## config.mk

```make
export PLATFORM = asap7
export DESIGN_NAME = gpu_rect_fill
export DESIGN_NICKNAME = d
export VERILOG_FILES = /design/src/rtl/gpu_rect_fill.sv
export SDC_FILE = /design/constraint.sdc
export NUM_CORES = 1
export LEC_CHECK = 0
export ABC_AREA = 1
export BUFFER_PORTS_ARGS = -buffer_cell BUFx2_ASAP7_75t_R
export CAP_MARGIN = 10
export CORE_MARGIN = 1.2
export CORE_UTILIZATION = 60
export CORNER = TC
export CTS_CLUSTER_SIZE = 8
export DETAILED_ROUTE_END_ITERATION = 12
export PLACE_DENSITY = 0.88
export SETUP_SLACK_MARGIN = 40.0
export SYNTH_ARGS = -nofsm -noshare
export SYNTH_HDL_FRONTEND = slang
export SYNTH_SLANG_ARGS = --single-unit
```

## constraint.sdc

```tcl
# times in ps, capacitances in fF
create_clock -name CLK_SYS -period 1110 [get_ports CLK_SYS]
set_input_delay 222 -clock CLK_SYS [delete_from_list [all_inputs] [get_ports CLK_SYS]]
set_output_delay 222 -clock CLK_SYS [all_outputs]
set_load 5 [all_outputs]
```

## src/rtl/gpu_rect_fill.sv

```systemverilog
// -----------------------------------------------------------------------------
// gpu_rect_fill
//
// Rectangle fill engine for a cell framebuffer. Software programs X, Y, W, H
// and COLOR through a small register port and then issues a start command.
// The engine clips the rectangle against the framebuffer edges. It then
// streams one write beat per cell in row-major order over a valid/ready
// write port.
//
// Optional feature macro: GPU_FILL_IRQ_EN
//   When defined, an active-low completion interrupt (IRQ_N) is added. It
//   is low exactly while DONE is set.
//   When undefined, the port and its logic are absent.
//
// Parameters
//   FB_COLS    framebuffer width in cells (coordinates are 7-bit)
//   FB_ROWS    framebuffer height in cells
//
// Ports
//   CLK_SYS    sole clock, rising edge
//   RESET_N    asynchronous active-low reset
//   REG_WE     one-cycle register write strobe
//   REG_ADDR   0=X 1=Y 2=W 3=H 4=COLOR 5=CMD
//   REG_WDATA  register write data; CMD bit0=start, bit1=clear DONE/IRQ
//   STATUS     bit0 BUSY (CLIP or FILL), bit1 DONE
//   FB_ADDR    linear cell address y*FB_COLS+x
//   FB_DATA    cell colour {B,G,R}
//   FB_VALID   write beat offered
//   FB_READY   framebuffer accepts the beat this cycle
//   IRQ_N      completion interrupt, active low (GPU_FILL_IRQ_EN only)
// -----------------------------------------------------------------------------
module gpu_rect_fill #(
    parameter int FB_COLS = 80,
    parameter int FB_ROWS = 60
) (
    input  logic        CLK_SYS,
    input  logic        RESET_N,
    input  logic        REG_WE,
    input  logic [2:0]  REG_ADDR,
    input  logic [6:0]  REG_WDATA,
    output logic [1:0]  STATUS,
    output logic [12:0] FB_ADDR,
    output logic [2:0]  FB_DATA,
    output logic        FB_VALID,
    input  logic        FB_READY
`ifdef GPU_FILL_IRQ_EN
    ,
    output logic        IRQ_N
`endif
);

    localparam int ADDR_W = 13;

    localparam logic [7:0]        COLS_8 = 8'(FB_COLS);
    localparam logic [7:0]        ROWS_8 = 8'(FB_ROWS);
    localparam logic [ADDR_W-1:0] COLS_A = ADDR_W'(FB_COLS);

    localparam logic [2:0] RA_X     = 3'd0;
    localparam logic [2:0] RA_Y     = 3'd1;
    localparam logic [2:0] RA_W     = 3'd2;
    localparam logic [2:0] RA_H     = 3'd3;
    localparam logic [2:0] RA_COLOR = 3'd4;
    localparam logic [2:0] RA_CMD   = 3'd5;

    typedef enum logic [1:0] {
        IDLE = 2'd0,
        CLIP = 2'd1,
        FILL = 2'd2
    } state_t;

    state_t state_q;

    // Programmable registers. Software may rewrite these at any time. A running
    // fill works only from its own snapshot.
    logic [6:0] reg_x, reg_y, reg_w, reg_h;
    logic [2:0] reg_color;

    // Snapshot taken at start. It is consumed by the CLIP cycle.
    logic [6:0] snap_x, snap_y, snap_w, snap_h;
    logic [2:0] snap_color;

    // Walk state during FILL.
    logic [ADDR_W-1:0] row_start;   // address of the first cell of the current row
    logic [7:0]        fill_w;      // clipped width, reloaded at each row start
    logic [7:0]        col_left;    // cells left in the current row, incl. current
    logic [7:0]        row_left;    // rows left, incl. current

    logic              busy_q;
    logic              done_q;
    logic              fb_valid_q;
    logic [ADDR_W-1:0] fb_addr_q;
    logic [2:0]        fb_data_q;

    logic cmd_wr, cmd_start, cmd_clear;

    assign cmd_wr    = REG_WE && (REG_ADDR == RA_CMD);
    assign cmd_start = cmd_wr && REG_WDATA[0];
    assign cmd_clear = cmd_wr && REG_WDATA[1];

    // -------------------------------------------------------------------------
    // Register file
    // -------------------------------------------------------------------------
    // NOTE: sequential state uses non-blocking assignments only. Every flop
    // then samples its inputs from before the edge, whatever the order of
    // the statements.
    always_ff @(posedge CLK_SYS or negedge RESET_N) begin
        if (!RESET_N) begin
            reg_x     <= '0;
            reg_y     <= '0;
            reg_w     <= '0;
            reg_h     <= '0;
            reg_color <= '0;
        end else if (REG_WE) begin
            case (REG_ADDR)
                RA_X:     reg_x     <= REG_WDATA;
                RA_Y:     reg_y     <= REG_WDATA;
                RA_W:     reg_w     <= REG_WDATA;
                RA_H:     reg_h     <= REG_WDATA;
                RA_COLOR: reg_color <= REG_WDATA[2:0];
                default:  ;
            endcase
        end
    end

    // -------------------------------------------------------------------------
    // Clip arithmetic, evaluated from the snapshot during CLIP.
    // An origin outside the framebuffer yields zero. Otherwise the size is
    // limited to the room left to the right or bottom edge. This also keeps
    // every generated address inside the framebuffer.
    // -------------------------------------------------------------------------
    logic [7:0]        room_x, room_y;
    logic [7:0]        clip_w, clip_h;
    logic [ADDR_W-1:0] first_addr;

    // NOTE: every signal driven here gets a default value first. That way no
    // path through the block leaves one unassigned, which would infer a latch.
    always_comb begin
        room_x = '0;
        room_y = '0;
        clip_w = '0;
        clip_h = '0;
        if ({1'b0, snap_x} < COLS_8) begin
            room_x = COLS_8 - {1'b0, snap_x};
            clip_w = ({1'b0, snap_w} < room_x) ? {1'b0, snap_w} : room_x;
        end
        if ({1'b0, snap_y} < ROWS_8) begin
            room_y = ROWS_8 - {1'b0, snap_y};
            clip_h = ({1'b0, snap_h} < room_y) ? {1'b0, snap_h} : room_y;
        end
        // Constant-coefficient product. It is used once per fill. Later rows
        // are reached by adding FB_COLS to row_start.
        first_addr = ADDR_W'(snap_y) * COLS_A + ADDR_W'(snap_x);
    end

    // -------------------------------------------------------------------------
    // Control FSM with registered outputs
    // -------------------------------------------------------------------------
    // NOTE: every flop, including the snapshot and walk counters, is reset.
    // An aborted fill therefore leaves nothing behind that could resume after
    // reset is released.
    always_ff @(posedge CLK_SYS or negedge RESET_N) begin
        if (!RESET_N) begin
            state_q    <= IDLE;
            snap_x     <= '0;
            snap_y     <= '0;
            snap_w     <= '0;
            snap_h     <= '0;
            snap_color <= '0;
            row_start  <= '0;
            fill_w     <= '0;
            col_left   <= '0;
            row_left   <= '0;
            busy_q     <= 1'b0;
            done_q     <= 1'b0;
            fb_valid_q <= 1'b0;
            fb_addr_q  <= '0;
            fb_data_q  <= '0;
        end else begin
            // A clear command may arrive in any state. A completion on the
            // same edge is assigned below and takes priority, so it is
            // never lost.
            if (cmd_clear) begin
                done_q <= 1'b0;
            end

            case (state_q)
                IDLE: begin
                    if (cmd_start) begin
                        snap_x     <= reg_x;
                        snap_y     <= reg_y;
                        snap_w     <= reg_w;
                        snap_h     <= reg_h;
                        snap_color <= reg_color;
                        done_q     <= 1'b0;
                        busy_q     <= 1'b1;
                        state_q    <= CLIP;
                    end
                end

                CLIP: begin
                    if ((clip_w == 8'd0) || (clip_h == 8'd0)) begin
                        busy_q  <= 1'b0;
                        done_q  <= 1'b1;
                        state_q <= IDLE;
                    end else begin
                        fb_valid_q <= 1'b1;
                        fb_addr_q  <= first_addr;
                        fb_data_q  <= snap_color;
                        row_start  <= first_addr;
                        fill_w     <= clip_w;
                        col_left   <= clip_w;
                        row_left   <= clip_h;
                        state_q    <= FILL;
                    end
                end

                FILL: begin
                    // A beat moves only when FB_READY is high. Otherwise
                    // address and data hold.
                    if (FB_READY) begin
                        if (col_left == 8'd1) begin
                            if (row_left == 8'd1) begin
                                fb_valid_q <= 1'b0;
                                busy_q     <= 1'b0;
                                done_q     <= 1'b1;
                                state_q    <= IDLE;
                            end else begin
                                row_start <= row_start + COLS_A;
                                fb_addr_q <= row_start + COLS_A;
                                col_left  <= fill_w;
                                row_left  <= row_left - 8'd1;
                            end
                        end else begin
                            fb_addr_q <= fb_addr_q + 1'b1;
                            col_left  <= col_left - 8'd1;
                        end
                    end
                end

                default: begin
                    state_q <= IDLE;
                end
            endcase
        end
    end

    assign STATUS   = {done_q, busy_q};
    assign FB_VALID = fb_valid_q;
    assign FB_ADDR  = fb_addr_q;
    assign FB_DATA  = fb_data_q;

`ifdef GPU_FILL_IRQ_EN
    // DONE is a flop that is set on completion and cleared by a clear or a
    // start command. Its inverse is therefore the interrupt line.
    assign IRQ_N = ~done_q;
`endif

endmodule

```

==> impl_metrics.json, run 1 <==
{
  "clock_path_buffers": 2,
  "grt_max_degree": 62,
  "synth.ff_latch_count": 119,
  "worst_setup_path_end_kind": "flip-flop",
  "max_freq_ghz": 1.48,
  "critical-path-slowest-cell": "DFFASRHQNx1",
  "overall_die_area_um2": 282,
  "worst_slew_margin_rel": 0.217,
  "cp.arrival_ps": 732,
  "clk_transition_reported_paths_ps": 14,
  "postLayoutCellArea_um2": 136,
  "synthesis.area_per_instance_um2": 0.128,
  "clock_tree_from_tritoncts": "built",
  "io_buffer_count": 32,
  "clock-root-buffer": "BUFx4",
  "status": "finished clean",
  "largest_incremental_delay_on_the_critical_path_ps": 111,
  "cts_num_sinks": 119,
  "fin_worst_skew_ps": 5.87,
  "timing.final.hold_violations": 0,
  "dieHeight_um": 16.8,
  "min_to": "fill_w[2]",
  "drt-total-wl_mm": 2.07,
  "cellLeakagePower_nw": 105,
  "synthDistinctLibCells": 34,
  "ctsResizeCount": 0,
  "synth_cells": 971,
  "setup_viol": 0,
  "global_route.usage.total": 0.0944,
  "timing.hold.worst.class": "reg2reg",
  "worst_setup_path_start_kind": "flip-flop",
  "global_route.overflow_total": 0,
  "postPlaceCellArea_um2": 132,
  "std_cell_rows": 52,
  "cts_hold_repair.buffers": 0,
  "timing.critical_path.required_ps": 1167,
  "grt_pass1_wl_mm": 3.51,
  "timing_worst_setup_path_type": "reg2reg",
  "cts_made_buffers": 17,
  "clk-insertion-delay-late_ps": 85,
  "finalWeightedCongestion": 0.553,
  "synth_area_um2": 124,
  "layoutNonFillerInstCount": 1218,
  "power_density_nw_per_um2": 4610,
  "cts_setup_buffers": 0,
  "boundaryPins": 33,
  "routed_wire_length_per_instance_um": 1.70,
  "finalNetCount": 1120,
  "start_util": 0.618,
  "diodes": 0,
  "routed-via-count": 8119,
  "h-tree-depth": 4,
  "min_delay_path_depth": 1,
  "critical_path.reg2reg.startpoint": "snap_y[0]",
  "worst_r2r_path_depth": 16,
  "vdd_ir_drop_max_mv": 1.55,
  "hpwl_mm": 1.60,
  "final_layout_size_suffix_gt1_frac": 0.162,
  "drc_errors": 0,
  "dpl.cell_count": 1186,
  "post-route-period-util": 0.609,
  "r2r-end": "fill_w[5]",
  "path_common_cell": "NAND2x1",
  "layout.core_utilization": 0.679,
  "worst-slew-pin-transition_ps": 250,
  "dr.first_iter.drc_count": 193,
  "coreArea_um2": 201,
  "setup_slack_on_the_worst_flop_to_flop_path_ps": 434,
  "timing.hold.ws_ps": 55.3,
  "slew_violations": 0,
  "firstDrtPassIters": 3,
  "layout-area-overhead-vs-synth_pct": 9.86,
  "via_count_of_the_first_global_routing_pass": 7297,
  "detail-route-antenna-nets": 0,
  "viasPerCell": 6.67,
  "grt_setup_unrepaired": "no",
  "seq_area_frac_synth": 0.363,
  "post-route-min-period_ps": 676,
  "path_max_fanout": 24,
  "synth_warnings": 1,
  "critical_path.cell_chain": "NAND2x1 -> NAND2x1 -> OAI21x1 -> NAND2x1 -> XOR2x2 -> NAND2x1 -> OAI21x1 -> INVx1 -> NAND2x1 -> NAND2x1 -> AND2x2 -> NAND3x1 -> OAI21x1 -> NOR2x1 -> NAND2x1 -> OAI21x1",
  "die_w_um": 16.8,
  "max-cap-violations": 0,
  "tns_ps": 0,
  "startpoint_of_the_tightest_hold_check_path": "fill_w[2]"
}
[area by class of cell]
class / instances / area [um2]
fillers: 986 / 64.5
repair buffers: 38 / 2.99
inverters: 126 / 5.54
clock inverters: 10 / 0.860
clock buffers: 22 / 4.04
well taps: 104 / 3.03
tie cells: 119 / 5.21
multi-input cells: 680 / 69.7
flip-flops and latches: 119 / 45.1
[cells by family (layout without fill, tap and decap cells)]
kind of cell	after synthesis	count (layout)	share of synthesized area
adder cells (fa/ha/maj)	9	9	0.0124
AO/OA/AOI/OAI	251	251	0.214
buffers and inverters	171	196	0.0755
AND/OR/NAND/NOR	392	392	0.299
XOR/XNOR	28	28	0.0362
flip-flops	119	119	0.363
other	1	119	0.000352
[per-layer routing]
| layer | vias up | GRT usage | routed length, um |
|---|---|---|---|
| M7 | - | 0 | 0 |
| M6 | 0 | 0 | 1 |
| M5 | 5 | 0.0177 | 26 |
| M4 | 28 | 0.0245 | 214 |
| M3 | 427 | 0.189 | 1040 |
| M2 | 4437 | 0.231 | 794 |
| M1 | 3222 | - | - |
[critical path: cells and delay by family, from the launching register on]
family,cells,cell delay [ps]
flip-flops,1,111
AND/OR/NAND/NOR,10,334
buffers and inverters,1,47
AO/OA/AOI/OAI,4,106
XOR/XNOR,1,40
[how the worst max path moves through the flow]
stage	from	endpoint	slack (ps)	cells after the start
2_1_floorplan	snap_x[4]	row_start[10]	606	16
3_3_place_gp	REG_ADDR[1]	snap_y[6]	436	9
3_5_place_dp	REG_ADDR[1]	snap_y[6]	425	9
4_1_cts	snap_y[0]	fill_w[4]	438	16
5_1_grt	snap_y[0]	FB_DATA[2]	406	16
6_report	snap_y[0]	fill_w[5]	434	16
[power by group]
part           internal, mW  switching (mW)
Clock                0.0777          0.0545
Sequential            0.142          0.0348
Combinational         0.139           0.181
[registers in the layout, indices dropped and copies added, names as in the netlist, 7 cells and up]
name,cells
reg_w,7
snap_x,7
FB_ADDR,13
snap_h,7
snap_w,7
row_start,13
snap_y,7
fill_w,7
reg_y,7
reg_h,7
col_left,8
row_left,8
reg_x,7
[synthesized netlist by cell type]
cell / n / area, um2
BUFx3: 6 / 0.525
AOI21x1: 51 / 5.95
OAI21x1: 72 / 8.40
BUFx6f: 2 / 0.292
AND2x2: 26 / 2.27
AOI22x1: 2 / 0.292
NOR3x1: 5 / 0.802
TIEHIx1: 1 / 0.0437
NOR2x2: 1 / 0.146
DFFASRHQNx1: 119 / 45.1
OA211x2: 2 / 0.233
OA21x2: 25 / 2.55
OR4x1: 3 / 0.306
NAND3x1: 13 / 2.08
BUFx5: 1 / 0.117
AND4x1: 4 / 0.408
BUFx12f: 1 / 0.262
FAx1: 5 / 1.02
AOI211x1: 4 / 0.700
NAND2x1: 180 / 15.7
OR3x1: 18 / 1.57
INVx2: 2 / 0.117
AND5x1: 1 / 0.117
XNOR2x2: 5 / 0.802
XOR2x2: 23 / 3.69
BUFx2: 33 / 2.41
AO21x1: 92 / 8.05
BUFx4f: 2 / 0.233
AO22x1: 3 / 0.394
INVx1: 124 / 5.42
AND3x1: 20 / 1.75
MAJx2: 4 / 0.525
NAND2x2: 22 / 3.21
NOR2x1: 99 / 8.66
[placed cells by master, fill, tap and decap left out, types with 13 or more instances in the layout]
cell type and instances:
DFFASRHQNx1 119, AOI21x1 51, TIEHIx1 119, OAI21x1 72
INVx1 124, NAND2x1 180, NAND3x1 13, XOR2x2 23
BUFx10 16, OR3x1 18, NAND2x2 22, BUFx2 33
AND3x1 20, OA21x2 25, AO21x1 92, NOR2x1 99
AND2x2 26
[stage by stage]
step | total power [mW] | setup slack, ps
floorplan | 0.465 | 606
global placement | 0.493 | 436
detailed placement | 0.498 | 425
CTS | 0.631 | 438
global route | 0.655 | 406
finish | 0.629 | 434
No activity file was read; power rests on OpenSTA's default activity.
==> inputs of run 2 (changes only) <==
==> constraint.sdc (replaced) <==
# times in ps, capacitances in fF
create_clock -name CLK_SYS -period 630 [get_ports CLK_SYS]
set_input_delay 126 -clock CLK_SYS [delete_from_list [all_inputs] [get_ports CLK_SYS]]
set_output_delay 126 -clock CLK_SYS [all_outputs]
set_load 5 [all_outputs]
==> run 2 against run 1 <==
  * Fmax rose by 18%
  * First-iteration DRC count grew 1.6%
  * Clock skew increased by 0.14 ps
  * Global-route usage barely moved
  * Largest power group unchanged
  * Power increased by 77%
  * Register-to-register slack worse by 380 ps
  * Wire length grew 2.3%
  * Hold slack lost 0.29 ps
  * Sequential share of layout area fell by 0.28 points
==> impl_metrics.json, run 2 (synthesis gave the netlist of run 1 again) <==
{
  "mostFrequentLayoutCell": "NAND2x1",
  "status": "finished clean",
  "boundaryPins": 33,
  "ctsResizeCount": 0,
  "timing.critical_path.required_ps": 693,
  "io_buffer_count": 32,
  "routed-wl-m3_mm": 1.06,
  "dpl.cell_count": 1192,
  "coreArea_um2": 201,
  "setup_viol": 0,
  "slew_violations": 0,
  "global_route.usage.total": 0.0948,
  "clk_transition_reported_paths_ps": 16,
  "dr.first_iter.drc_count": 196,
  "p_sw_frac": 0.436,
  "timing.final.hold_violations": 0,
  "start_util": 0.618,
  "cts_setup_buffers": 0,
  "clk-insertion-delay-late_ps": 85,
  "h-tree-depth": 4,
  "internal-power_mw": 0.628,
  "path_max_fanout": 21,
  "detail-route-antenna-nets": 0,
  "power.combinational.fraction": 0.508,
  "global_route.overflow_total": 0,
  "drt-total-wl_mm": 2.12,
  "power_density_nw_per_um2": 8090,
  "worst_slew_margin_rel": 0.393,
  "grt_setup_unrepaired": "no",
  "finalWeightedCongestion": 0.569,
  "grtUsagem2": 0.233,
  "routed_wire_length_per_instance_um": 1.73,
  "gr-max-usage-layer": "M2",
  "grt_util_m4": 0.0261,
  "overall_die_area_um2": 282,
  "worst-slew-pin-transition_ps": 194,
  "firstDrtPassIters": 4,
  "finalNetCount": 1130,
  "routed_length_on_m2_um": 810,
  "clock-root-buffer": "BUFx4",
  "fin_worst_skew_ps": 6.00,
  "die_w_um": 16.8,
  "grt_max_degree": 63,
  "dieHeight_um": 16.8,
  "routed-via-count": 8216,
  "cts_made_buffers": 17,
  "power.switching_mw": 0.486,
  "cts_num_sinks": 119,
  "worst_setup_path_end_kind": "flip-flop",
  "timing.hold.ws_ps": 55.1,
  "vdd_ir_drop_max_mv": 3.26,
  "clock_path_buffers": 2,
  "layout-area-overhead-vs-synth_pct": 10.8,
  "post-route-min-period_ps": 573,
  "grt_pass1_wl_mm": 3.52,
  "gr_layer_usage_m3": 0.186,
  "viasPerCell": 6.70,
  "drc_errors": 0,
  "cellLeakagePower_nw": 108,
  "diodes": 0,
  "timing.hold.worst.class": "reg2reg",
  "cts_hold_repair.buffers": 0,
  "hpwl_mm": 1.60,
  "layout_common_cells": "NAND2x1, INVx1, DFFASRHQNx1, TIEHIx1, NOR2x1",
  "post-route-period-util": 0.909,
  "cp.arrival_ps": 636,
  "m4RoutedLength_um": 224,
  "tns_ps": 0,
  "layoutNonFillerInstCount": 1227,
  "clockPowerShare": 0.213,
  "worst_setup_path_start_kind": "flip-flop",
  "max_freq_ghz": 1.75,
  "timing_worst_setup_path_type": "reg2reg",
  "std_cell_rows": 52,
  "max-cap-violations": 0,
  "power.sequential.fraction": 0.278,
  "clock_tree_from_tritoncts": "built",
  "final_layout_size_suffix_gt1_frac": 0.168,
  "via_count_of_the_first_global_routing_pass": 7260
}
-- run 2: through the flow --
step	cell area, um2	setup slack (ps)	util	total power, mW
6_report	138	57.3	0.685	1.11
5_1_grt	138	37.9	0.685	1.16
4_1_cts	137	57.2	0.683	1.12
3_5_place_dp	132	61.2	0.657	0.878
3_3_place_gp	132	72.6	0.657	0.871
2_1_floorplan	129	126	-	0.818
-- run 2: final timing paths --
path                                     from          end  slack, ps  depth (start not counted)
worst min-delay path            snap_color[1]   FB_DATA[1]         55                          1
worst max-delay path                snap_x[0]   FB_ADDR[7]         57                         17
worst max register to register      snap_x[0]   FB_ADDR[7]         57                         17
max in group asynchronous             RESET_N    snap_w[0]        425                          2
min in group asynchronous             RESET_N  row_left[6]         74                          1
worst min register to register  snap_color[1]   FB_DATA[1]         55                          1
-- run 2: routing by layer --
layer / vias up / share of wire
M4: 34 / 0.11
M2: 4494 / 0.38
M3: 438 / 0.50
M7: - / 0.00047
M1: 3242 / -
M6: 2 / 0.00094
M5: 6 / 0.012
-- run 2: cell type report --
class,count,area (um2)
multi-input combinational,680,69.7
fill,1001,63.3
sequential,119,45.1
inverter,126,5.54
tie,119,5.21
timing repair buffer,48,3.92
clock buffer,19,3.75
tap,104,3.03
clock inverter,12,1.37
-- run 2: worst max-delay path, stage by stage, from the launching register on --
cell and delay, ps:
DFFASRHQNx1 89, NAND2x2 43, OAI21x1 35, XOR2x2 50, NOR2x1 14, OAI21x1 20
INVx1 13, AOI21x1 43, BUFx3 35, NAND3x1 12, AOI21x1 25, NOR2x1 20
NAND2x1 17, OAI21x1 20, OAI21x1 17, BUFx3 49, NAND2x1 20, NAND2x1 17
-- run 2: power groups by stage --
stage	clock [mW]	combinational [mW]	sequential (mW)
after global placement	0	0.558	0.313
after detailed placement	0	0.564	0.313
after global routing	0.247	0.595	0.315
after CTS	0.239	0.566	0.310
final	0.238	0.566	0.310
after floorplan	0	0.519	0.300
==> inputs of run 3 (changes only) <==
--- a/config.mk
+++ b/config.mk
@@ -5,7 +5,6 @@
 export SDC_FILE = /design/constraint.sdc
 export NUM_CORES = 1
 export LEC_CHECK = 0
-export ABC_AREA = 1
 export BUFFER_PORTS_ARGS = -buffer_cell BUFx2_ASAP7_75t_R
 export CAP_MARGIN = 10
 export CORE_MARGIN = 1.2
@@ -13,6 +12,7 @@
 export CORNER = TC
 export CTS_CLUSTER_SIZE = 8
 export DETAILED_ROUTE_END_ITERATION = 12
+export GPL_ROUTABILITY_DRIVEN = 1
 export PLACE_DENSITY = 0.88
 export SETUP_SLACK_MARGIN = 40.0
 export SYNTH_ARGS = -nofsm -noshare
==> run 3 against run 2 <==
  * Utilization shrank 1.1 points
  * Design area fell by 6.4%
  * Flip-flop and latch count unchanged
  * Synthesized area shrank 6.2%
  * Worst setup slack improved by 28 ps
  * Via count decreased by 0.58%
  * Final cell count decreased by 12%
  * Critical path type unchanged
  * Critical endpoint is now row_start[9]
==> impl_metrics.json, run 3 <==
{
  "cellLeakagePower_nw": 110,
  "worst_slew_margin_rel": 0.254,
  "synth_area_um2": 116,
  "timing.final.hold_violations": 0,
  "synth_warnings": 1,
  "final_layout_size_suffix_gt1_frac": 0.307,
  "grt_pass1_wl_mm": 3.53,
  "finalNetCount": 989,
  "timing.hold.worst.class": "reg2reg",
  "overall_die_area_um2": 267,
  "drt-total-wl_mm": 2.14,
  "drc_errors": 0,
  "cts_hold_repair.buffers": 0,
  "synthDistinctLibCells": 44,
  "ctsResizeCount": 0,
  "global_route.usage.total": 0.101,
  "clock_path_buffers": 2,
  "via_count_of_the_first_global_routing_pass": 7229,
  "routed-wl-m3_mm": 1.10,
  "seq_area_frac_synth": 0.387,
  "viasPerCell": 7.53,
  "power.switching_mw": 0.260,
  "pre_cts_ws_ps": 93.8,
  "yosysMostFrequentCell": "DFFASRHQNx1",
  "post-route-period-util": 0.865,
  "detail-route-antenna-nets": 0,
  "clockPowerShare": 0.329,
  "post-route-min-period_ps": 545,
  "finalWeightedCongestion": 0.598,
  "clk_transition_reported_paths_ps": 15,
  "max-cap-violations": 0,
  "layout.filler_cells": 926,
  "grt_max_degree": 76,
  "grt_setup_unrepaired": "no",
  "multi_input_logic_area_um2": 63.1,
  "netlist.area_leader.share": 0.387,
  "setup_viol": 0,
  "worst_setup_path_end_kind": "flip-flop",
  "synth_ff_type": "DFFASRHQNx1",
  "cts_setup_buffers": 0,
  "p_sw_frac": 0.347,
  "synth_async_sr_flop_share": 1.00,
  "power.combinational.fraction": 0.321,
  "sequential_cell_area_um2": 45.1,
  "worst_slack_ps": 84.8,
  "tns_ps": 0,
  "synthDominantAreaCellType": "DFFASRHQNx1",
  "dr.first_iter.drc_count": 243,
  "netlist_top_cells_area": "DFFASRHQNx1, OA21x2, AOI21x1",
  "power_density_nw_per_um2": 5820,
  "dieHeight_um": 16.3,
  "die_w_um": 16.3,
  "cp.arrival_ps": 608,
  "layout-area-overhead-vs-synth_pct": 10.6,
  "cts_num_sinks": 119,
  "h-tree-depth": 4,
  "synth.ff_latch_count": 119,
  "coreArea_um2": 191,
  "vdd_ir_drop_max_mv": 3.29,
  "layout_common_cells": "DFFASRHQNx1, TIEHIx1, INVx1",
  "status": "finished clean",
  "post_synth_most_frequent_cells": "DFFASRHQNx1, INVx1, OA21x2",
  "max_freq_ghz": 1.83,
  "routed-via-count": 8168,
  "io_buffer_count": 32,
  "fin_worst_skew_ps": 5.74,
  "m4RoutedLength_um": 227,
  "boundaryPins": 33,
  "timing_worst_setup_path_type": "reg2reg",
  "start_util": 0.610,
  "clock-root-buffer": "BUFx4",
  "internal-power_mw": 0.490,
  "cts_made_buffers": 17,
  "routed_wire_length_per_instance_um": 1.97,
  "worst_setup_path_start_kind": "flip-flop",
  "clock_tree_from_tritoncts": "built",
  "synth_cells": 844,
  "global_route.overflow_total": 0,
  "synthesis.area_per_instance_um2": 0.138,
  "worst-slew-pin-transition_ps": 239,
  "path_max_fanout": 21,
  "power.sequential.fraction": 0.349,
  "clk-insertion-delay-late_ps": 85,
  "firstDrtPassIters": 4,
  "timing.critical_path.required_ps": 693,
  "hpwl_mm": 1.54,
  "std_cell_rows": 51,
  "slew_violations": 0,
  "diodes": 0,
  "routed_length_on_m2_um": 790
}
run 3: path summary, 6_finish.rpt:
check,start,end,slack [ps],depth (start not counted)
min reg2reg,fill_w[2],fill_w[2],56,1
max reg2reg,snap_y[1],row_start[9],85,11
min in group asynchronous,RESET_N,col_left[7],82,1
max in group asynchronous,RESET_N,snap_h[3],414,2
min,fill_w[2],fill_w[2],56,1
max,snap_y[1],row_start[9],85,11
run 3: worst max-delay path, cell delays in order, from the launching register on:
cell and delay (ps):
DFFASRHQNx1 91, AOI211x1 47, XNOR2x2 43, XNOR2x2 36, OR3x1 39, OAI21x1 40, AOI211x1 30, NOR3x1 28
AOI21x1 42, NAND2x1 35, BUFx3 46, AO32x1 35
run 3: power groups by stage:
stage | logic [mW] | registers (mW) | clock network (mW)
final | 0.241 | 0.262 | 0.247
after global routing | 0.253 | 0.264 | 0.257
after CTS | 0.240 | 0.262 | 0.248
after detailed placement | 0.239 | 0.266 | 0
after global placement | 0.236 | 0.264 | 0
after floorplan | 0.210 | 0.260 | 0
run 3: final cells by class:
type | instances | area share
clock buffers | 19 | 0.0291
clock inverters | 13 | 0.0139
inverters | 75 | 0.0255
multi-input cells | 593 | 0.490
flip-flops and latches | 119 | 0.350
well taps | 102 | 0.0231
tie cells | 119 | 0.0404
repair buffers | 45 | 0.0275
run 3: through the flow:
step / cell area (um2) / utilization / hold WS (ps) / instances / total power, mW
after floorplan: 122 / - / 54.8 / 962 / 0.470
after global placement: 123 / 0.645 / 56.6 / 1053 / 0.501
after detailed placement: 123 / 0.645 / 56.9 / 1053 / 0.505
after CTS: 129 / 0.674 / 56.9 / 1085 / 0.750
after global routing: 129 / 0.674 / 58.5 / 1085 / 0.774
final: 129 / 0.674 / 56.1 / 1085 / 0.750
run 3: layer usage:
layer | up-vias | global-route usage | share of wire
M7 | - | 0 | 0
M6 | 0 | 0 | 0
M5 | 0 | 0.0186 | 0.010
M4 | 24 | 0.0248 | 0.11
M3 | 520 | 0.203 | 0.51
M2 | 4559 | 0.245 | 0.37
M1 | 3065 | - | -
run 3: kinds of logic after synthesis:
kind of cell,Yosys count,synth area share
other,1,0.000375
adders and majority gates,7,0.0110
xor gates and xnor gates,38,0.0523
and+or+nand+nor,247,0.192
DFF,119,0.387
buffers and inverters,131,0.0705
AOI/OAI and AO/OA,301,0.286
